This design was run with modified .lib files in place of the original ASAP7 PDK's. Gate delays, capacitances and power were changed (see the excerpt below), so these are not the results of the original ASAP7. The PDK's .lef, .gds and wire RC files are unchanged.

$ cat config.mk
export PLATFORM = asap7
export DESIGN_NAME = uart_peripheral
export DESIGN_NICKNAME = d
export VERILOG_FILES = /design/src/rtl/uart_pkg.sv /design/src/rtl/uart_rx_fifo.sv /design/src/rtl/uart_peripheral.sv
export SDC_FILE = /design/constraint.sdc
export NUM_CORES = 1
export LEC_CHECK = 0
export ABC_AREA = 1
export BUFFER_PORTS_ARGS = -buffer_cell BUFx2_ASAP7_75t_R
export CAP_MARGIN = 30
export CELL_PAD_IN_SITES_DETAIL_PLACEMENT = 1
export CELL_PAD_IN_SITES_GLOBAL_PLACEMENT = 1
export CORE_MARGIN = 1.2
export CORE_UTILIZATION = 45
export CORNER = TC
export CTS_CLUSTER_SIZE = 10
export DETAILED_ROUTE_END_ITERATION = 10
export PLACE_DENSITY_LB_ADDON = 0.1
export RECOVER_POWER = 100
export SETUP_SLACK_MARGIN = 30.0
export SYNTH_ARGS = -nofsm -noshare
export SYNTH_HDL_FRONTEND = slang
export SYNTH_HIERARCHICAL = 1
export SYNTH_MINIMUM_KEEP_SIZE = 0
export SYNTH_SLANG_ARGS = --single-unit
export TC_NLDM_LIB_FILES = /design/modified/asap7sc7p5t_AO_RVT_TT_nldm_211120.lib /design/modified/asap7sc7p5t_INVBUF_RVT_TT_nldm_220122.lib /design/modified/asap7sc7p5t_OA_RVT_TT_nldm_211120.lib /design/modified/asap7sc7p5t_SIMPLE_RVT_TT_nldm_211120.lib /design/modified/asap7sc7p5t_SEQ_RVT_TT_nldm_220123.lib
$ cat constraint.sdc
# times in ps, capacitances in fF
create_clock -name clk -period 420 [get_ports clk]
set_input_delay 21 -clock clk [delete_from_list [all_inputs] [get_ports clk]]
set_output_delay 21 -clock clk [all_outputs]
set_load 5 [all_outputs]
$ cat src/rtl/uart_pkg.sv
// Shared constants for the UART peripheral: 8N1 bit count and the TX/RX FSM encodings.
package uart_pkg;

  localparam int UART_DATA_BITS = 8;

  localparam logic [1:0] UART_TX_IDLE  = 2'd0;
  localparam logic [1:0] UART_TX_START = 2'd1;
  localparam logic [1:0] UART_TX_DATA  = 2'd2;
  localparam logic [1:0] UART_TX_STOP  = 2'd3;

  localparam logic [1:0] UART_RX_IDLE  = 2'd0;
  localparam logic [1:0] UART_RX_START = 2'd1;
  localparam logic [1:0] UART_RX_DATA  = 2'd2;
  localparam logic [1:0] UART_RX_STOP  = 2'd3;

endpackage

$ cat src/rtl/uart_rx_fifo.sv
// Show-ahead receive FIFO. A push into a full FIFO is accepted only if the head
// is popped in the same cycle; otherwise the byte is dropped and 'drop' pulses.
module uart_rx_fifo
  import uart_pkg::*;
#(
  parameter int DEPTH = 4
) (
  input  logic       clk,
  input  logic       rst,
  input  logic       push,
  input  logic [7:0] push_data,
  input  logic       pop_req,
  output logic [7:0] head_data,
  output logic       not_empty,
  output logic       drop
);

  localparam int AW = $clog2(DEPTH);
  localparam int CNTW = AW + 1;
  localparam logic [CNTW-1:0] FULL_CNT = CNTW'(DEPTH);

  logic [7:0]      mem [DEPTH];
  logic [AW-1:0]   wr_ptr;
  logic [AW-1:0]   rd_ptr;
  logic [CNTW-1:0] count;
  logic            full;
  logic            pop;
  logic            push_ok;

  assign full      = (count == FULL_CNT);
  assign not_empty = (count != '0);
  assign pop       = pop_req && not_empty;
  assign push_ok   = push && (!full || pop);
  assign drop      = push && full && !pop;
  // Gated so the head reads zero whenever the FIFO is empty, including reset.
  assign head_data = not_empty ? mem[rd_ptr] : 8'h00;

  always_ff @(posedge clk) begin
    if (push_ok) begin
      mem[wr_ptr] <= push_data;
    end
  end

  always_ff @(posedge clk or posedge rst) begin
    if (rst) begin
      wr_ptr <= '0;
      rd_ptr <= '0;
      count  <= '0;
    end else begin
      if (push_ok) begin
        wr_ptr <= wr_ptr + 1'b1;
      end
      if (pop) begin
        rd_ptr <= rd_ptr + 1'b1;
      end
      if (push_ok && !pop) begin
        count <= count + 1'b1;
      end else if (pop && !push_ok) begin
        count <= count - 1'b1;
      end
    end
  end

endmodule

$ cat src/rtl/uart_peripheral.sv
// 8N1 UART with independent TX and RX state machines, each with its own baud
// counter, and a show-ahead receive FIFO. FSM states are exported for observation.
module uart_peripheral
  import uart_pkg::*;
#(
  parameter int CLKS_PER_BIT  = 868,
  parameter int RX_FIFO_DEPTH = 4
) (
  input  logic       clk,
  input  logic       rst,
  input  logic [7:0] tx_data,
  input  logic       tx_we,
  output logic       tx_busy,
  output logic [7:0] rx_data,
  output logic       rx_valid,
  input  logic       rx_re,
  output logic       rx_overrun,
  output logic       rx_frame_err,
  output logic       uart_txd,
  input  logic       uart_rxd,
  output logic [1:0] tx_state,
  output logic [1:0] rx_state
);

  localparam int CW = $clog2(CLKS_PER_BIT);
  localparam logic [CW-1:0] BIT_LAST  = CW'(CLKS_PER_BIT - 1);
  localparam logic [CW-1:0] HALF_LAST = CW'(CLKS_PER_BIT / 2 - 1);
  localparam logic [2:0]    IDX_LAST  = 3'(UART_DATA_BITS - 1);

  // ---------------- transmitter ----------------
  logic [CW-1:0] tx_cnt;
  logic [2:0]    tx_idx;
  logic [7:0]    tx_byte;

  assign tx_busy = (tx_state != UART_TX_IDLE);

  always_ff @(posedge clk or posedge rst) begin
    if (rst) begin
      tx_state <= UART_TX_IDLE;
      tx_cnt   <= '0;
      tx_idx   <= '0;
      tx_byte  <= '0;
      uart_txd <= 1'b1;
    end else begin
      case (tx_state)
        UART_TX_IDLE: begin
          uart_txd <= 1'b1;
          if (tx_we) begin
            tx_byte  <= tx_data;
            tx_cnt   <= '0;
            tx_idx   <= '0;
            uart_txd <= 1'b0;
            tx_state <= UART_TX_START;
          end
        end
        UART_TX_START: begin
          if (tx_cnt == BIT_LAST) begin
            tx_cnt   <= '0;
            uart_txd <= tx_byte[0];
            tx_state <= UART_TX_DATA;
          end else begin
            tx_cnt <= tx_cnt + 1'b1;
          end
        end
        UART_TX_DATA: begin
          if (tx_cnt == BIT_LAST) begin
            tx_cnt <= '0;
            if (tx_idx == IDX_LAST) begin
              uart_txd <= 1'b1;
              tx_state <= UART_TX_STOP;
            end else begin
              tx_idx   <= tx_idx + 3'd1;
              uart_txd <= tx_byte[tx_idx + 3'd1];
            end
          end else begin
            tx_cnt <= tx_cnt + 1'b1;
          end
        end
        default: begin
          if (tx_cnt == BIT_LAST) begin
            tx_cnt   <= '0;
            tx_state <= UART_TX_IDLE;
          end else begin
            tx_cnt <= tx_cnt + 1'b1;
          end
        end
      endcase
    end
  end

  // ---------------- receiver ----------------
  // Synchronizer and edge-detect flops preset to the idle level so reset never fakes a start.
  logic [1:0]    rxd_sync;
  logic          rxd_s;
  logic          rxd_prev;
  logic [CW-1:0] rx_cnt;
  logic [2:0]    rx_idx;
  logic [7:0]    rx_shift;
  logic          rx_push;
  logic          fifo_drop;

  assign rxd_s   = rxd_sync[1];
  assign rx_push = (rx_state == UART_RX_STOP) && (rx_cnt == BIT_LAST) && rxd_s;

  always_ff @(posedge clk or posedge rst) begin
    if (rst) begin
      rxd_sync <= 2'b11;
      rxd_prev <= 1'b1;
    end else begin
      rxd_sync <= {rxd_sync[0], uart_rxd};
      rxd_prev <= rxd_s;
    end
  end

  always_ff @(posedge clk or posedge rst) begin
    if (rst) begin
      rx_state     <= UART_RX_IDLE;
      rx_cnt       <= '0;
      rx_idx       <= '0;
      rx_shift     <= '0;
      rx_frame_err <= 1'b0;
      rx_overrun   <= 1'b0;
    end else begin
      if (fifo_drop) begin
        rx_overrun <= 1'b1;
      end
      case (rx_state)
        UART_RX_IDLE: begin
          if (rxd_prev && !rxd_s) begin
            rx_cnt   <= '0;
            rx_state <= UART_RX_START;
          end
        end
        UART_RX_START: begin
          if (rx_cnt == HALF_LAST) begin
            rx_cnt <= '0;
            rx_idx <= '0;
            rx_state <= rxd_s ? UART_RX_IDLE : UART_RX_DATA;
          end else begin
            rx_cnt <= rx_cnt + 1'b1;
          end
        end
        UART_RX_DATA: begin
          if (rx_cnt == BIT_LAST) begin
            rx_cnt   <= '0;
            rx_shift <= {rxd_s, rx_shift[7:1]};
            if (rx_idx == IDX_LAST) begin
              rx_state <= UART_RX_STOP;
            end else begin
              rx_idx <= rx_idx + 3'd1;
            end
          end else begin
            rx_cnt <= rx_cnt + 1'b1;
          end
        end
        default: begin
          if (rx_cnt == BIT_LAST) begin
            rx_cnt   <= '0;
            rx_state <= UART_RX_IDLE;
            if (!rxd_s) begin
              rx_frame_err <= 1'b1;
            end
          end else begin
            rx_cnt <= rx_cnt + 1'b1;
          end
        end
      endcase
    end
  end

  uart_rx_fifo #(
    .DEPTH(RX_FIFO_DEPTH)
  ) u_rx_fifo (
    .clk      (clk),
    .rst      (rst),
    .push     (rx_push),
    .push_data(rx_shift),
    .pop_req  (rx_re),
    .head_data(rx_data),
    .not_empty(rx_valid),
    .drop     (fifo_drop)
  );

endmodule
$ cat asap7_excerpts/config.mk
# Excerpt of asap7/config.mk
# A value set with ?= is a default, which the design's own settings replace.
export DONT_USE_CELLS          = *x1p*_ASAP7* *xp*_ASAP7*
export DONT_USE_CELLS          += SDF* ICG*
export PLACE_DENSITY ?= 0.60
export MIN_ROUTING_LAYER       ?= M2
export MIN_CLK_ROUTING_LAYER   ?= M4
export MAX_ROUTING_LAYER       ?= M7
$ cat asap7_excerpts/tech.lef
# Excerpt of asap7/lef/asap7_tech_1x_201209.lef
LAYER M1
  TYPE ROUTING ;
  DIRECTION VERTICAL ;
  PITCH 0.036 ;
  WIDTH 0.018 ;
END M1
LAYER M2
  TYPE ROUTING ;
  DIRECTION HORIZONTAL ;
  WIDTH 0.018 ;
  PITCH 0.045 0.036 ;
END M2
LAYER M3
  TYPE ROUTING ;
  DIRECTION VERTICAL ;
  PITCH 0.036 ;
  WIDTH 0.018 ;
END M3
LAYER M4
  TYPE ROUTING ;
  DIRECTION HORIZONTAL ;
  PITCH 0.048 ;
  WIDTH 0.024 ;
END M4
LAYER M5
  TYPE ROUTING ;
  DIRECTION VERTICAL ;
  PITCH 0.048 ;
  WIDTH 0.024 ;
END M5
LAYER M6
  TYPE ROUTING ;
  DIRECTION HORIZONTAL ;
  PITCH 0.064 ;
  WIDTH 0.032 ;
END M6
LAYER M7
  TYPE ROUTING ;
  DIRECTION VERTICAL ;
  PITCH 0.064 ;
  WIDTH 0.032 ;
  TYPE ROUTING ;
  DIRECTION VERTICAL ;
END M7
# Excerpt of asap7/lef/asap7sc7p5t_28_R_1x_220121a.lef
SITE asap7sc7p5t
  CLASS CORE ;
  SIZE 0.054 BY 0.270 ;
END asap7sc7p5t
$ cat asap7_excerpts/setRC.tcl
# Excerpt of asap7/setRC.tcl
# kohm/um and fF/um, for estimates until the routed wires are extracted.
set_layer_rc -layer M2 -resistance 4.62311E-02 -capacitance 1.84542E-01
set_layer_rc -layer M3 -resistance 3.63251E-02 -capacitance 1.53955E-01
set_layer_rc -layer M4 -resistance 2.03083E-02 -capacitance 1.89434E-01
set_layer_rc -layer M5 -resistance 1.93005E-02 -capacitance 1.71593E-01
set_layer_rc -layer M6 -resistance 1.18619E-02 -capacitance 1.76146E-01
set_layer_rc -layer M7 -resistance 1.25311E-02 -capacitance 1.47030E-01
set_wire_rc -signal -resistance 3.23151E-02 -capacitance 1.73323E-01
set_wire_rc -clock -resistance 5.13971E-02 -capacitance 1.44549E-01
$ cat asap7_excerpts/modified/cells.lib
/* modified .lib (not the original values) */
/* Excerpt of the modified library that the flow read. Cells: for some kinds of gate, the type with
   the most instances after synthesis of run 1. Some cells of the worst setup path after synthesis
   of run 1 are included. Some of that path's arcs have their delay table, with only the index
   points near the path's slews and loads. Of an arc's conditions, only those that set its delay on
   the path are kept. The other tables are samples, cut to their first index points. Units and
   nominal conditions, the same in each file, are given once. Everything else is left out. */
/* /design/modified/asap7sc7p5t_AO_RVT_TT_nldm_211120.lib (modified) */
library (asap7sc7p5t_AO_RVT_TT_nldm_211120) {
  delay_model : table_lookup;
  capacitive_load_unit (1,ff);
  leakage_power_unit : "1pW";
  time_unit : "1ps";
  voltage_unit : "1V";
  input_threshold_pct_fall : 50;
  input_threshold_pct_rise : 50;
  nom_voltage : 0.7;
  output_threshold_pct_fall : 50;
  output_threshold_pct_rise : 50;
  slew_lower_threshold_pct_fall : 10;
  slew_lower_threshold_pct_rise : 10;
  slew_upper_threshold_pct_fall : 90;
  slew_upper_threshold_pct_rise : 90;
  lu_table_template (delay_template_7x7_x1) {
    variable_1 : input_net_transition;
    variable_2 : total_output_net_capacitance;
  }
  power_lut_template (power_template_7x7_x1) {
    variable_1 : input_transition_time;
    variable_2 : total_output_net_capacitance;
  }
  cell (AO21x1_ASAP7_75t_R) {
    area : 0.08748;
    leakage_power () {
      value : 67.9465;
    }
    pin (Y) {
      direction : output;
      function : "(A1 * A2) + (B)";
      internal_power () {
        related_pin : "B";
        when : "(!A1 * !A2)";
        rise_power (power_template_7x7_x1) {
          index_1 ("5, 10, 20");
          index_2 ("0.72, 1.44");
          values ( \
            "0.124319, 0.129305", \
            "0.119202, 0.123907", \
            "0.114188, 0.118153" \
          );
        }
      }
    }
    pin (A1) {
      direction : input;
      capacitance : 0.600507;
    }
    pin (A2) {
      direction : input;
      capacitance : 0.615622;
    }
    pin (B) {
      direction : input;
      capacitance : 0.616396;
    }
  }
  cell (AOI21x1_ASAP7_75t_R) {
    area : 0.11664;
    pin (Y) {
      direction : output;
      function : "(!A1 * !B) + (!A2 * !B)";
      timing () {
        related_pin : "B";
        timing_sense : negative_unate;
        timing_type : combinational;
        when : "(A1 * !A2)";
        cell_fall (delay_template_7x7_x1) {
          index_1 ("10, 20, 40, 80");
          index_2 ("0.72, 1.44");
          values ( \
            "7.08141, 8.67918", \
            "9.20278, 11.322", \
            "12.0664, 15.0442", \
            "15.9731, 20.0326" \
          );
        }
      }
    }
    pin (A1) {
      direction : input;
      capacitance : 1.20152;
    }
    pin (A2) {
      direction : input;
      capacitance : 1.04035;
    }
    pin (B) {
      direction : input;
      capacitance : 1.22512;
    }
  }
}
/* /design/modified/asap7sc7p5t_INVBUF_RVT_TT_nldm_220122.lib (modified) */
library (asap7sc7p5t_INVBUF_RVT_TT_nldm_211120) {
  lu_table_template (delay_template_7x7_x1) {
    variable_1 : input_net_transition;
    variable_2 : total_output_net_capacitance;
  }
  cell (BUFx2_ASAP7_75t_R) {
    area : 0.0729;
    leakage_power () {
      value : 58.6632;
    }
    pin (Y) {
      direction : output;
      function : "A";
      timing () {
        related_pin : "A";
        timing_sense : positive_unate;
        timing_type : combinational;
        cell_rise (delay_template_7x7_x1) {
          index_1 ("5, 10");
          index_2 ("1.44, 2.88, 5.76");
          values ( \
            "18.1674, 21.7244, 28.134", \
            "20.0745, 23.5567, 30.0838" \
          );
        }
      }
    }
    pin (A) {
      direction : input;
      capacitance : 0.427423;
    }
  }
  cell (INVx1_ASAP7_75t_R) {
    area : 0.04374;
    leakage_power () {
      value : 41.4386;
    }
    pin (Y) {
      direction : output;
      function : "!A";
      timing () {
        related_pin : "A";
        timing_sense : negative_unate;
        timing_type : combinational;
        cell_fall (delay_template_7x7_x1) {
          index_1 ("10, 20, 40");
          index_2 ("1.44, 2.88, 5.76");
          values ( \
            "12.8011, 18.6944, 30.428", \
            "16.8516, 23.1861, 34.8982", \
            "22.4565, 30.9748, 44.1617" \
          );
        }
      }
    }
    pin (A) {
      direction : input;
      capacitance : 0.545537;
    }
  }
}
/* /design/modified/asap7sc7p5t_OA_RVT_TT_nldm_211120.lib (modified) */
library (asap7sc7p5t_OA_RVT_TT_nldm_211120) {
  lu_table_template (delay_template_7x7_x1) {
    variable_1 : input_net_transition;
    variable_2 : total_output_net_capacitance;
  }
  cell (OAI21x1_ASAP7_75t_R) {
    area : 0.11664;
    leakage_power () {
      value : 71.4434;
    }
    pin (Y) {
      direction : output;
      function : "(!A1 * !A2) + (!B)";
      timing () {
        related_pin : "A1";
        timing_sense : negative_unate;
        timing_type : combinational;
        cell_rise (delay_template_7x7_x1) {
          index_1 ("5, 10, 20");
          index_2 ("0.72, 1.44, 2.88");
          values ( \
            "11.4681, 14.6314, 20.9093", \
            "13.1519, 16.347, 22.6645", \
            "16.6447, 20.0055, 26.3451" \
          );
        }
      }
    }
    pin (A1) {
      direction : input;
      capacitance : 1.03453;
    }
    pin (A2) {
      direction : input;
      capacitance : 0.885822;
    }
    pin (B) {
      direction : input;
      capacitance : 1.16314;
    }
  }
}
/* /design/modified/asap7sc7p5t_SIMPLE_RVT_TT_nldm_211120.lib (modified) */
library (asap7sc7p5t_SIMPLE_RVT_TT_nldm_211120) {
  lu_table_template (delay_template_7x7_x1) {
    variable_1 : input_net_transition;
    variable_2 : total_output_net_capacitance;
  }
  power_lut_template (power_template_7x7_x1) {
    variable_1 : input_transition_time;
    variable_2 : total_output_net_capacitance;
  }
  cell (AND2x2_ASAP7_75t_R) {
    area : 0.08748;
    leakage_power () {
      value : 118.331;
    }
    pin (Y) {
      direction : output;
      function : "(A * B)";
      timing () {
        related_pin : "A";
        timing_sense : positive_unate;
        timing_type : combinational;
        cell_rise (delay_template_7x7_x1) {
          index_1 ("5, 10, 20");
          index_2 ("1.44, 2.88, 5.76");
          values ( \
            "22.1724, 26.261, 33.3645", \
            "23.5545, 27.6308, 34.7616", \
            "26.1887, 30.2579, 37.3706" \
          );
        }
      }
    }
    pin (A) {
      direction : input;
      capacitance : 0.541325;
    }
    pin (B) {
      direction : input;
      capacitance : 0.589481;
    }
  }
  cell (FAx1_ASAP7_75t_R) {
    area : 0.20412;
    leakage_power () {
      value : 86.9975;
    }
    pin (CON) {
      direction : output;
      function : "(!A * !B) + (!A * !CI) + (!B * !CI)";
      timing () {
        related_pin : "CI";
        timing_sense : negative_unate;
        timing_type : combinational;
        when : "(!A * B)";
        cell_rise (delay_template_7x7_x1) {
          index_1 ("40, 80");
          index_2 ("2.88, 5.76");
          values ( \
            "48.4143, 71.7452", \
            "62.0305, 85.5726" \
          );
        }
      }
    }
    pin (SN) {
      direction : output;
      function : "(A * B * !CI) + (A * !B * CI) + (!A * B * CI) + (!A * !B * !CI)";
    }
    pin (A) {
      direction : input;
      capacitance : 1.71734;
    }
    pin (B) {
      direction : input;
      capacitance : 1.87691;
    }
    pin (CI) {
      direction : input;
      capacitance : 1.40479;
    }
  }
  cell (NAND2x1_ASAP7_75t_R) {
    area : 0.08748;
    leakage_power () {
      value : 59.3031;
    }
    pin (Y) {
      direction : output;
      function : "(!A) + (!B)";
      timing () {
        related_pin : "B";
        timing_sense : negative_unate;
        timing_type : combinational;
        cell_fall (delay_template_7x7_x1) {
          index_1 ("40, 80");
          index_2 ("2.88, 5.76, 11.52");
          values ( \
            "25.4838, 36.0302, 54.2685", \
            "33.0224, 47.3562, 69.0889" \
          );
        }
      }
    }
    pin (A) {
      direction : input;
      capacitance : 0.821852;
    }
    pin (B) {
      direction : input;
      capacitance : 0.821975;
    }
  }
  cell (NOR2x1_ASAP7_75t_R) {
    area : 0.08748;
    leakage_power () {
      value : 62.3677;
    }
    pin (Y) {
      direction : output;
      function : "(!A * !B)";
      timing () {
        related_pin : "B";
        timing_sense : negative_unate;
        timing_type : combinational;
        cell_rise (delay_template_7x7_x1) {
          index_1 ("5, 10, 20");
          index_2 ("2.88, 5.76, 11.52");
          values ( \
            "16.0243, 26.6429, 47.9423", \
            "17.4538, 28.1274, 49.4521", \
            "20.5419, 31.2519, 52.5062" \
          );
        }
      }
      internal_power () {
        related_pin : "B";
        rise_power (power_template_7x7_x1) {
          index_1 ("5, 10, 20");
          index_2 ("0.72, 1.44, 2.88");
          values ( \
            "0.239485, 0.244179, 0.247551", \
            "0.231893, 0.239114, 0.241118", \
            "0.226679, 0.230527, 0.234803" \
          );
        }
      }
    }
    pin (A) {
      direction : input;
      capacitance : 0.86117;
    }
    pin (B) {
      direction : input;
      capacitance : 0.874775;
    }
  }
  cell (OR3x1_ASAP7_75t_R) {
    area : 0.08748;
    leakage_power () {
      value : 41.4903;
    }
    pin (Y) {
      direction : output;
      function : "(A) + (B) + (C)";
      timing () {
        related_pin : "A";
        timing_sense : positive_unate;
        timing_type : combinational;
        cell_fall (delay_template_7x7_x1) {
          index_1 ("10, 20");
          index_2 ("1.44, 2.88, 5.76");
          values ( \
            "29.166, 34.8502, 44.7398", \
            "31.9132, 37.5904, 47.4872" \
          );
        }
      }
    }
    pin (A) {
      direction : input;
      capacitance : 0.579679;
    }
    pin (B) {
      direction : input;
      capacitance : 0.542001;
    }
    pin (C) {
      direction : input;
      capacitance : 0.542281;
    }
  }
  cell (TIEHIx1_ASAP7_75t_R) {
    area : 0.04374;
    leakage_power () {
      value : 0.412112;
    }
    pin (H) {
      direction : output;
      function : "1";
    }
  }
  cell (XOR2x2_ASAP7_75t_R) {
    area : 0.16038;
    leakage_power () {
      value : 184.257;
    }
    pin (Y) {
      direction : output;
      function : "(A * !B) + (!A * B)";
      timing () {
        related_pin : "A";
        timing_sense : positive_unate;
        timing_type : combinational;
        when : "!B";
        cell_rise (delay_template_7x7_x1) {
          index_1 ("5, 10");
          index_2 ("1.44, 2.88");
          values ( \
            "25.3091, 29.6014", \
            "26.6344, 30.9238" \
          );
        }
      }
    }
    pin (A) {
      direction : input;
      capacitance : 0.745878;
    }
    pin (B) {
      direction : input;
      capacitance : 0.787345;
    }
  }
}
/* /design/modified/asap7sc7p5t_SEQ_RVT_TT_nldm_220123.lib (modified) */
library (asap7sc7p5t_SEQ_RVT_TT_nldm_220123) {
  lu_table_template (delay_template_7x7) {
    variable_1 : input_net_transition;
    variable_2 : total_output_net_capacitance;
  }
  power_lut_template (passive_power_template_7x1) {
    variable_1 : input_transition_time;
  }
  cell (DFFASRHQNx1_ASAP7_75t_R) {
    area : 0.37908;
    leakage_power () {
      value : 138.506;
    }
    pin (QN) {
      direction : output;
      function : "IQN";
      timing () {
        related_pin : "CLK";
        timing_sense : non_unate;
        timing_type : rising_edge;
        cell_fall (delay_template_7x7) {
          index_1 ("5, 10");
          index_2 ("1.44, 2.88");
          values ( \
            "58.133, 67.2161", \
            "59.8579, 68.9454" \
          );
        }
      }
    }
    pin (CLK) {
      direction : input;
      capacitance : 0.379577;
      internal_power () {
        when : "(!D * !RESETN * !SETN * !QN)";
        rise_power (passive_power_template_7x1) {
          index_1 ("5, 10, 20");
          values ( \
            "0.339108, 0.335417, 0.32922" \
          );
        }
      }
    }
    pin (D) {
      direction : input;
      capacitance : 0.460577;
    }
    pin (RESETN) {
      direction : input;
      capacitance : 0.606628;
    }
    pin (SETN) {
      direction : input;
      capacitance : 0.885149;
    }
    ff (IQN,IQNN) {
      clear : "!SETN";
      clocked_on : "CLK";
      next_state : "!D";
      preset : "!RESETN";
    }
  }
}
(results with the modified .lib)
== The excerpt's cells in the synthesized netlist of run 1 ==
Instances and area
  NOR2x1: number 96, area of all instances 8.398 µm²
  AO21x1: number 64, area of all instances 5.599 µm²
  INVx1: number 64, area of all instances 2.799 µm²
  DFFASRHQNx1: number 59, area of all instances 22.366 µm²
  AOI21x1: number 57, area of all instances 6.648 µm²
  NAND2x1: number 36, area of all instances 3.149 µm²
  OAI21x1: number 18, area of all instances 2.100 µm²
  XOR2x2: number 14, area of all instances 2.245 µm²
  BUFx2: number 8, area of all instances 0.583 µm²
  OR3x1: number 7, area of all instances 0.612 µm²
  AND2x2: number 6, area of all instances 0.525 µm²
  TIEHIx1: number 2, area of all instances 0.087 µm²
  FAx1: number 1, area of all instances 0.204 µm²
  other types (24): number 116, area of all instances 20.806 µm²
  total: number 548, area of all instances 76.122 µm²

== Slew, load and delay along the worst setup path after synthesis of run 1 ==
OpenSTA, ideal clock, no wires.
Launch
  path type: register -> register
  clock arrival at the launching flip-flop: 0.0 ps
Arcs
  DFFASRHQNx1: pins CLK -> QN, edges rise -> fall, input slew 0.0 ps, fanout 3, load capacitance 2.70 fF, arc delay 64.4 ps, arrival at the output 64.4 ps
  INVx2: pins A -> Y, edges fall -> rise, input slew 36.9 ps, fanout 4, load capacitance 3.90 fF, arc delay 27.6 ps, arrival at the output 92.0 ps
  NAND3x1: pins A -> Y, edges rise -> fall, input slew 32.4 ps, fanout 4, load capacitance 3.09 fF, arc delay 23.8 ps, arrival at the output 115.7 ps
  INVx1: pins A -> Y, edges fall -> rise, input slew 31.7 ps, fanout 2, load capacitance 2.01 fF, arc delay 26.7 ps, arrival at the output 142.4 ps
  NAND2x1: pins A -> Y, edges rise -> fall, input slew 32.0 ps, fanout 2, load capacitance 1.71 fF, arc delay 17.5 ps, arrival at the output 159.9 ps
  OR3x1: pins A -> Y, edges fall -> fall, input slew 19.0 ps, fanout 2, load capacitance 1.76 fF, arc delay 32.9 ps, arrival at the output 192.8 ps
  NOR2x1: pins B -> Y, edges fall -> rise, input slew 18.1 ps, fanout 4, load capacitance 3.03 fF, arc delay 20.5 ps, arrival at the output 213.3 ps
  INVx1: pins A -> Y, edges rise -> fall, input slew 32.2 ps, fanout 2, load capacitance 2.42 fF, arc delay 25.5 ps, arrival at the output 238.8 ps
  AOI21x1: pins B -> Y, edges fall -> rise, input slew 29.3 ps, fanout 6, load capacitance 7.48 fF, arc delay 37.9 ps, arrival at the output 276.7 ps
  NAND2x1: pins B -> Y, edges rise -> fall, input slew 60.9 ps, fanout 4, load capacitance 4.86 fF, arc delay 38.0 ps, arrival at the output 314.7 ps
  FAx1: pins CI -> CON, edges fall -> rise, input slew 47.8 ps, fanout 3, load capacitance 2.93 fF, arc delay 51.5 ps, arrival at the output 366.2 ps
  FAx1: pins CON -> SN, edges rise -> fall, input slew 76.1 ps, fanout 1, load capacitance 0.55 fF, arc delay 22.3 ps, arrival at the output 388.5 ps
  INVx1: pins A -> Y, edges fall -> rise, input slew 32.2 ps, fanout 1, load capacitance 1.23 fF, arc delay 21.7 ps, arrival at the output 410.3 ps
  AOI21x1: pins B -> Y, edges rise -> fall, input slew 24.6 ps, fanout 1, load capacitance 1.22 fF, arc delay 11.5 ps, arrival at the output 421.7 ps
  AOI21x1: pins B -> Y, edges fall -> rise, input slew 20.2 ps, fanout 1, load capacitance 0.46 fF, arc delay 11.6 ps, arrival at the output 433.3 ps
At the end point
  arrival time: 433.3 ps
  data required time: 397.5 ps
  path slack: -35.8 ps

(results with the modified .lib)
==> impl_metrics.json, run 1 <==
{
  "status": "finished, violations left",
  "tightest_slew_ps": 328.4,
  "cp-end-kind": "flip-flop",
  "yosys_warnings": 33,
  "clockBufferDepth": 2,
  "crit_fanout": 18,
  "setup_viol_count_final": 0,
  "grt_pass1_vias": 4736,
  "htreeDepth": 3,
  "firstDrtPassIters": 3,
  "clkTransAtPathRegs_ps": 28,
  "drive_above_1_share_pct": 19.73,
  "n_antenna_cell": 0,
  "leakage_nw": 38.95,
  "gp_congestion": 0.5285,
  "crit_path_start_kind": "flip-flop",
  "maxSlewViolCount": 35,
  "fin_crit_sh_pct": 90.21,
  "die_width_um": 15.41,
  "die_height_um": 15.41,
  "ys_ff_latch": 91,
  "grt_pass1_wl_um": 2246,
  "path_class": "flip-flop to flip-flop",
  "rows": 47,
  "syn_inst": 548,
  "vias_per_cell": 6.167,
  "clock_latency_ps": 67,
  "max_freq_ghz": 2.639,
  "io_pins": 30,
  "cp.arrival_ps": 429,
  "first_iter_violations": 108,
  "drtAntennaViolNets": 0,
  "drcViolationCount": 0,
  "io_buffers": 29,
  "vias": 4736,
  "dp_hpwl_um": 997.9,
  "required_ps": 470,
  "violations": "max-slew violations",
  "overflow": 0,
  "place_area_um2": 82.29,
  "slew_headroom_pct": -2.633,
  "syn_avg_cell_area_um2": 0.1389,
  "wirelength_um": 1328,
  "nets": 683,
  "netlist_top_cells_area": "DFFASRHQNx1 29%, DFFHQNx1 12%, NOR2x1 11%",
  "clock_sinks": 91,
  "area_delta_synth_final_pct": 12.83,
  "ir_drop_mv": 2.153,
  "synth_ff_type": "DFFASRHQNx1",
  "setup_tns_ps": 0,
  "synth.distinct_cells": 37,
  "grt_util_all_layers_pct": 7.104,
  "drv_cap": 0,
  "synth-seq-area-share_pct": 41.64,
  "period_needed_ps": 378.9,
  "skew_ps": 4.619,
  "yosysTopAreaCell": "DFFASRHQNx1",
  "final_area_um2": 85.89,
  "syn_area_um2": 76.12,
  "synthArstFlopShare_pct": 64.84,
  "dieArea_um2": 237.3,
  "ctsRootBufferMaster": "BUFx4",
  "start_util_pct": 46.29,
  "yosysTopAreaCellShare_pct": 29.38,
  "hold_path_class": "input pin to flip-flop",
  "rsz0062_at_grt": "false",
  "post_drt_wl_per_cell_um": 1.729,
  "cts_tree": "done",
  "core-area_um2": 164.5,
  "power_density_nw_per_um2": 8898,
  "grt_max_degree": 35,
  "cts_buffers": 9,
  "hold_violations": 0
}
-- what timing repair did --
item,in CTS,in global routing
setup buffers,5,6
gates resized for setup,0,1
endpoints found under the hold margin,48,2
pin swaps,1,2
endpoints found under the setup margin,2,13
hold buffers,22,2
-- per-layer routing --
layer,GRT usage [%],wire length (um)
M2,16.16,561
M3,14.92,689
M4,1.429,53
M5,1.893,24
M6,0,0
M7,0,0
-- where the power goes --
part           internal [W]  total (W)  switching [W]
Combinational      0.000118   0.000252       0.000135
Sequential         0.000323   0.000351      0.0000285
Clock             0.0000805   0.000161      0.0000803
Total              0.000521   0.000764       0.000244
-- flip-flops by register name, indices dropped and copies added, names as in the netlist --
name              cells
u_rx_fifo/mem        32
rx_cnt               10
tx_cnt               10
rx_shift              8
tx_byte               8
rx_idx                3
tx_idx                3
u_rx_fifo/count       3
rx_state              2
rxd_sync              2
tx_state              2
u_rx_fifo/rd_ptr      2
u_rx_fifo/wr_ptr      2
rx_frame_err          1
rx_overrun            1
rxd_prev              1
uart_txd              1
-- cell usage after synthesis, types with 2 or more instances --
| cell | count |
|---|---|
| OR2x2 | 3 |
| INVx5 | 2 |
| NOR2x2 | 7 |
| AND3x1 | 4 |
| XNOR2x2 | 2 |
| OR3x1 | 7 |
| NAND3x1 | 6 |
| AOI22x1 | 3 |
| NOR2x1 | 96 |
| OAI21x1 | 18 |
| INVx3 | 3 |
| INVx1 | 64 |
| DFFASRHQNx1 | 59 |
| OA21x2 | 3 |
| AND2x2 | 6 |
| NOR3x1 | 25 |
| AOI21x1 | 57 |
| BUFx6f | 6 |
| AO21x1 | 64 |
| BUFx4f | 2 |
| TIEHIx1 | 2 |
| BUFx2 | 8 |
| DFFHQNx1 | 32 |
| NAND2x2 | 5 |
| NAND2x1 | 36 |
| INVx2 | 4 |
| XOR2x2 | 14 |
-- worst max-delay path, stage by stage, from the launching register on --
cell and delay [ps]:
DFFASRHQNx1 88, NAND2x1 57, INVx5 18, NAND2x1 24, INVx1 83, NOR2x2 27
NOR2x1 27, INVx3 16, AO21x2 18
-- cell type report --
class	instances	area [um^2]
Clock buffer	11	1.152
Clock inverter	5	0.4228
Fill cell	1167	78.57
Inverter	75	3.572
Multi-Input combinational cell	362	38.36
Sequential cell	91	31.70
Tap cell	94	2.741
Tie cell	59	2.581
Timing Repair Buffer	71	5.365
-- cells in the final DEF (no fill, tap or decap), types with 2 or more instances in the layout --
master	netlist	routed
NOR2x1	96	99
INVx1	64	65
AO21x1	64	64
DFFASRHQNx1	59	59
TIEHIx1	2	59
BUFx2	8	58
AOI21x1	57	57
NAND2x1	36	40
DFFHQNx1	32	32
NOR3x1	25	25
OAI21x1	18	18
XOR2x2	14	14
BUFx3	1	13
BUFx4	0	9
OR3x1	7	7
AND2x2	6	6
INVx3	3	6
INVx2	4	5
NAND3x1	6	5
AND3x1	4	4
NOR2x2	7	4
INVx5	2	3
AOI22x1	3	3
OA21x2	3	3
OR2x2	3	3
XNOR2x2	2	2
BUFx4f	2	2
-- worst paths after layout --
check | from | to | slack (ps) | depth (start not counted)
setup / recovery | tx_state[1]$_DFFE_PP0P_ | tx_idx[2]$_DFFE_PP0P_ | 41 | 8
hold / removal | rx_re | u_rx_fifo/count[2]$_DFFE_PP0P_ | 3 | 6
setup reg to reg | tx_state[1]$_DFFE_PP0P_ | tx_idx[2]$_DFFE_PP0P_ | 41 | 8
hold reg to reg | rxd_sync[0]$_DFF_PP1_ | rxd_sync[1]$_DFF_PP1_ | 48 | 1
max in group asynchronous | rst | tx_cnt[8]$_DFFE_PP0P_ | 210 | 4
min in group asynchronous | rst | u_rx_fifo/count[1]$_DFFE_PP0P_ | 4 | 4
-- logic make-up (layout without fill, tap and decap cells) --
group | after synthesis | after routing | synth area share [%]
adders and majority gates | 1 | 1 | 0.2681
AOI/OAI and AO/OA | 150 | 150 | 20.82
DFF | 91 | 91 | 41.64
and+or+nand+nor | 195 | 195 | 26.30
other | 2 | 59 | 0.1149
xor gates and xnor gates | 16 | 16 | 3.371
buffers and inverters | 93 | 162 | 7.489
-- through the flow --
step | instances | total power (W) | hold WS (ps) | worst slack (ps) | utilization, %
floorplan | 605 | 0.0005837 | 10.62 | -1.729 | -
global placement | 717 | 0.0006050 | 28.25 | 21.78 | 50.04
detailed placement | 717 | 0.0006095 | 28.37 | 11.81 | 50.04
CTS | 760 | 0.0007721 | 0.1282 | 30.53 | 52.23
global route | 768 | 0.0007930 | 0.01261 | 17.81 | 52.23
finish | 768 | 0.0007643 | 3.359 | 41.12 | 52.23
Power figures use the tool's default switching activity.
==> inputs of run 2 (changes only) <==
SYNTH_HIERARCHICAL = default   (was 1)
SYNTH_MINIMUM_KEEP_SIZE = default   (was 0)
(results with the modified .lib)
==> run 2 against run 1 <==
The run still ends with max-slew violations unresolved. Routed wire length is 11% lower. Sequential cell count stayed put. Count of clock-buffer cells in the layout did not move. Sequential power increased by 8.5%. Clock power is essentially flat. Synthesized cell count is 9.7% lower. Critical path depth down 3. Utilization decreased by 0.96 points. Sequential share of layout area rose by 3.9 points. Non-clock buffer count fell by 15. Global-route usage is 0.36 points lower. Critical path type is now flip-flop to output port. Critical endpoint is now rx_data[6]. Largest power group is now combinational cells.
==> impl_metrics.json, run 2 <==
{
  "rsz0062_at_grt": "false",
  "io_buffers": 29,
  "first_iter_violations": 88,
  "wirelength_um": 1181,
  "maxSlewViolCount": 40,
  "hold_violations": 0,
  "clockBufferDepth": 2,
  "ir_drop_mv": 3.255,
  "setup_viol_count_final": 0,
  "grt_max_degree": 40,
  "drcViolationCount": 0,
  "p_sw_share_pct": 35.63,
  "start_util_pct": 46.52,
  "seq_power_share_pct": 38.3,
  "place_ws_ps": 92.78,
  "gr-usage-m2_pct": 16.00,
  "crit_path_start_kind": "flip-flop",
  "clock_power_share_pct": 16.4,
  "grt_pass1_vias": 4273,
  "netlist_top_cells_area": "DFFASRHQNx1 32%, DFFHQNx1 13%, AO21x1 11%",
  "yosys_warnings": 1,
  "reg2reg_depth": 6,
  "post_drt_wl_per_cell_um": 1.704,
  "final_area_um2": 77.70,
  "ctsRootBufferMaster": "BUFx4",
  "status": "finished, violations left",
  "use_m3_pct": 13.23,
  "core-area_um2": 151.6,
  "yosysTopAreaCellShare_pct": 31.72,
  "max_freq_ghz": 2.754,
  "cts_tree": "done",
  "required_ps": 399,
  "period_needed_ps": 363.1,
  "nets": 612,
  "drive_above_1_share_pct": 21.72,
  "layout_commonest_cell": "AO21x1",
  "place_area_um2": 75.45,
  "violations": "max-slew violations",
  "clkTransAtPathRegs_ps": 26,
  "pwr-share-comb_pct": 45.3,
  "seqCellArea_um2": 31.70,
  "hold_depth": 4,
  "syn_avg_cell_area_um2": 0.1424,
  "vias_per_cell": 6.296,
  "worst_slack_ps": 56.94,
  "slew_headroom_pct": -18.23,
  "largest_reg_flops": 32,
  "postCtsSetupBuffers": 0,
  "regMostFlops": "u_rx_fifo.mem",
  "holdBufCountCts": 21,
  "overflow": 0,
  "path_class": "flip-flop to output port",
  "synth.distinct_cells": 42,
  "fin_crit_sh_pct": 86.44,
  "dieArea_um2": 222.5,
  "hold_path_class": "input pin to flip-flop",
  "grt_pass1_wl_um": 2018,
  "multi_input_area_um2": 31.94,
  "gp_congestion": 0.5373,
  "setup_tns_ps": 0,
  "clock_sinks": 91,
  "vias": 4363,
  "rows": 45,
  "syn_area_um2": 70.51,
  "synth-seq-area-share_pct": 44.95,
  "cts_buffers": 9,
  "n_antenna_cell": 0,
  "yosysTopAreaCell": "DFFASRHQNx1",
  "firstDrtPassIters": 3,
  "syn_inst": 495,
  "fill_cells": 1080,
  "skew_ps": 4.490,
  "ys_top_cells_by_count": "90 x AO21x1, 83 x NOR2x1, 59 x DFFASRHQNx1",
  "drtAntennaViolNets": 0,
  "io_pins": 30,
  "die_height_um": 14.92,
  "drv_cap": 0,
  "synth.most_common_cell": "AO21x1",
  "power.switching_w": 0.0003543,
  "tightest_slew_ps": 378.3,
  "grt_util_all_layers_pct": 6.747,
  "die_width_um": 14.92,
  "synth_ff_type": "DFFASRHQNx1",
  "clock_latency_ps": 67,
  "ys_ff_latch": 91,
  "htreeDepth": 3,
  "power_density_nw_per_um2": 12800,
  "area_delta_synth_final_pct": 10.19,
  "dp_hpwl_um": 877.5,
  "leakage_nw": 32.22,
  "reg_top3": "u_rx_fifo.mem: 32 flops, rx_cnt: 10 flops, tx_cnt: 10 flops",
  "cts_resized": 0,
  "cp.arrival_ps": 342,
  "crit_fanout": 17,
  "cp-end-kind": "output port",
  "top_usage_layer": "M2",
  "use_m4_pct": 1.748,
  "synthArstFlopShare_pct": 64.84,
  "final_cell_mix": "90 x AO21x1, 85 x NOR2x1, 60 x INVx1, 59 x DFFASRHQNx1, 59 x TIEHIx1",
  "p_int_w": 0.0006401
}
run 2: cell count changes after synthesis, sizes merged, moves of 8 or more:
cell,delta
INV,-8
OAI21,-10
AO21,+33
NOR2,-11
AOI21,-41
NAND2,-23
AND3,+11
NOR3,-18
run 2: area by class of cell:
cell class / count / area share, %
well taps: 90 / 3.378
flip-flops and latches: 91 / 40.80
multi-input cells: 314 / 41.11
clock inverters: 5 / 0.5630
clock buffers: 11 / 1.520
tie cells: 59 / 3.321
repair buffers: 56 / 5.273
inverters: 67 / 4.035
run 2: kinds of logic (layout without fill, tap and decap cells):
| kind of cell | Yosys count | after routing | share of synthesized area (%) |
|---|---|---|---|
| simple gates | 159 | 159 | 23.08 |
| compound gates | 143 | 143 | 20.26 |
| flops | 91 | 91 | 44.95 |
| buf+inv | 89 | 139 | 8.809 |
| xor+xnor | 11 | 11 | 2.543 |
| fa+ha+maj | 1 | 1 | 0.2895 |
| other cells | 1 | 59 | 0.06203 |
run 2: final timing paths:
kind | from | endpoint | slack [ps]
worst max-delay path | u_rx_fifo.rd_ptr[1]$_DFFE_PP0P_ | rx_data[6] | 57
worst min-delay path | tx_data[2] | tx_byte[2]$_DFFE_PP0P_ | 5
worst max register to register | rxd_sync[1]$_DFF_PP1_ | rx_cnt[5]$_DFFE_PP0P_ | 62
worst min register to register | rxd_sync[0]$_DFF_PP1_ | rxd_sync[1]$_DFF_PP1_ | 52
max in group asynchronous | rst | tx_cnt[6]$_DFFE_PP0P_ | 182
min in group asynchronous | rst | tx_byte[2]$_DFFE_PP0P_ | 73
run 2: metal layers:
metal / vias to the layer above / routed length (um)
M7: - / 0
M6: 0 / 0
M5: 0 / 24
M4: 21 / 52
M3: 111 / 577
M2: 2490 / 527
M1: 1741 / -
run 2: worst max-delay path: stages, from the launching register on:
cell and delay, ps:
DFFASRHQNx1 56, BUFx2 47, INVx1 86, AO21x1 40, AOI21x1 10, BUFx2 31
run 2: per-stage QoR:
stage | instances | power, W | utilization, % | hold WS, ps
after floorplan | 553 | 0.0007875 | - | 10.62
after global placement | 656 | 0.0008508 | 49.78 | 27.20
after detailed placement | 656 | 0.0008566 | 49.78 | 27.27
after CTS | 693 | 0.001018 | 51.86 | 2.061
after global routing | 693 | 0.001032 | 51.27 | 0.6707
final | 693 | 0.0009945 | 51.27 | 5.470
run 2: power groups by stage:
stage | clock, W | sequential (W) | combinational [W]
finish | 0.000163 | 0.000381 | 0.000450
detailed placement | 0 | 0.000392 | 0.000464
global placement | 0 | 0.000391 | 0.000460
global route | 0.000173 | 0.000384 | 0.000475
floorplan | 0 | 0.000379 | 0.000408
CTS | 0.000166 | 0.000382 | 0.000470
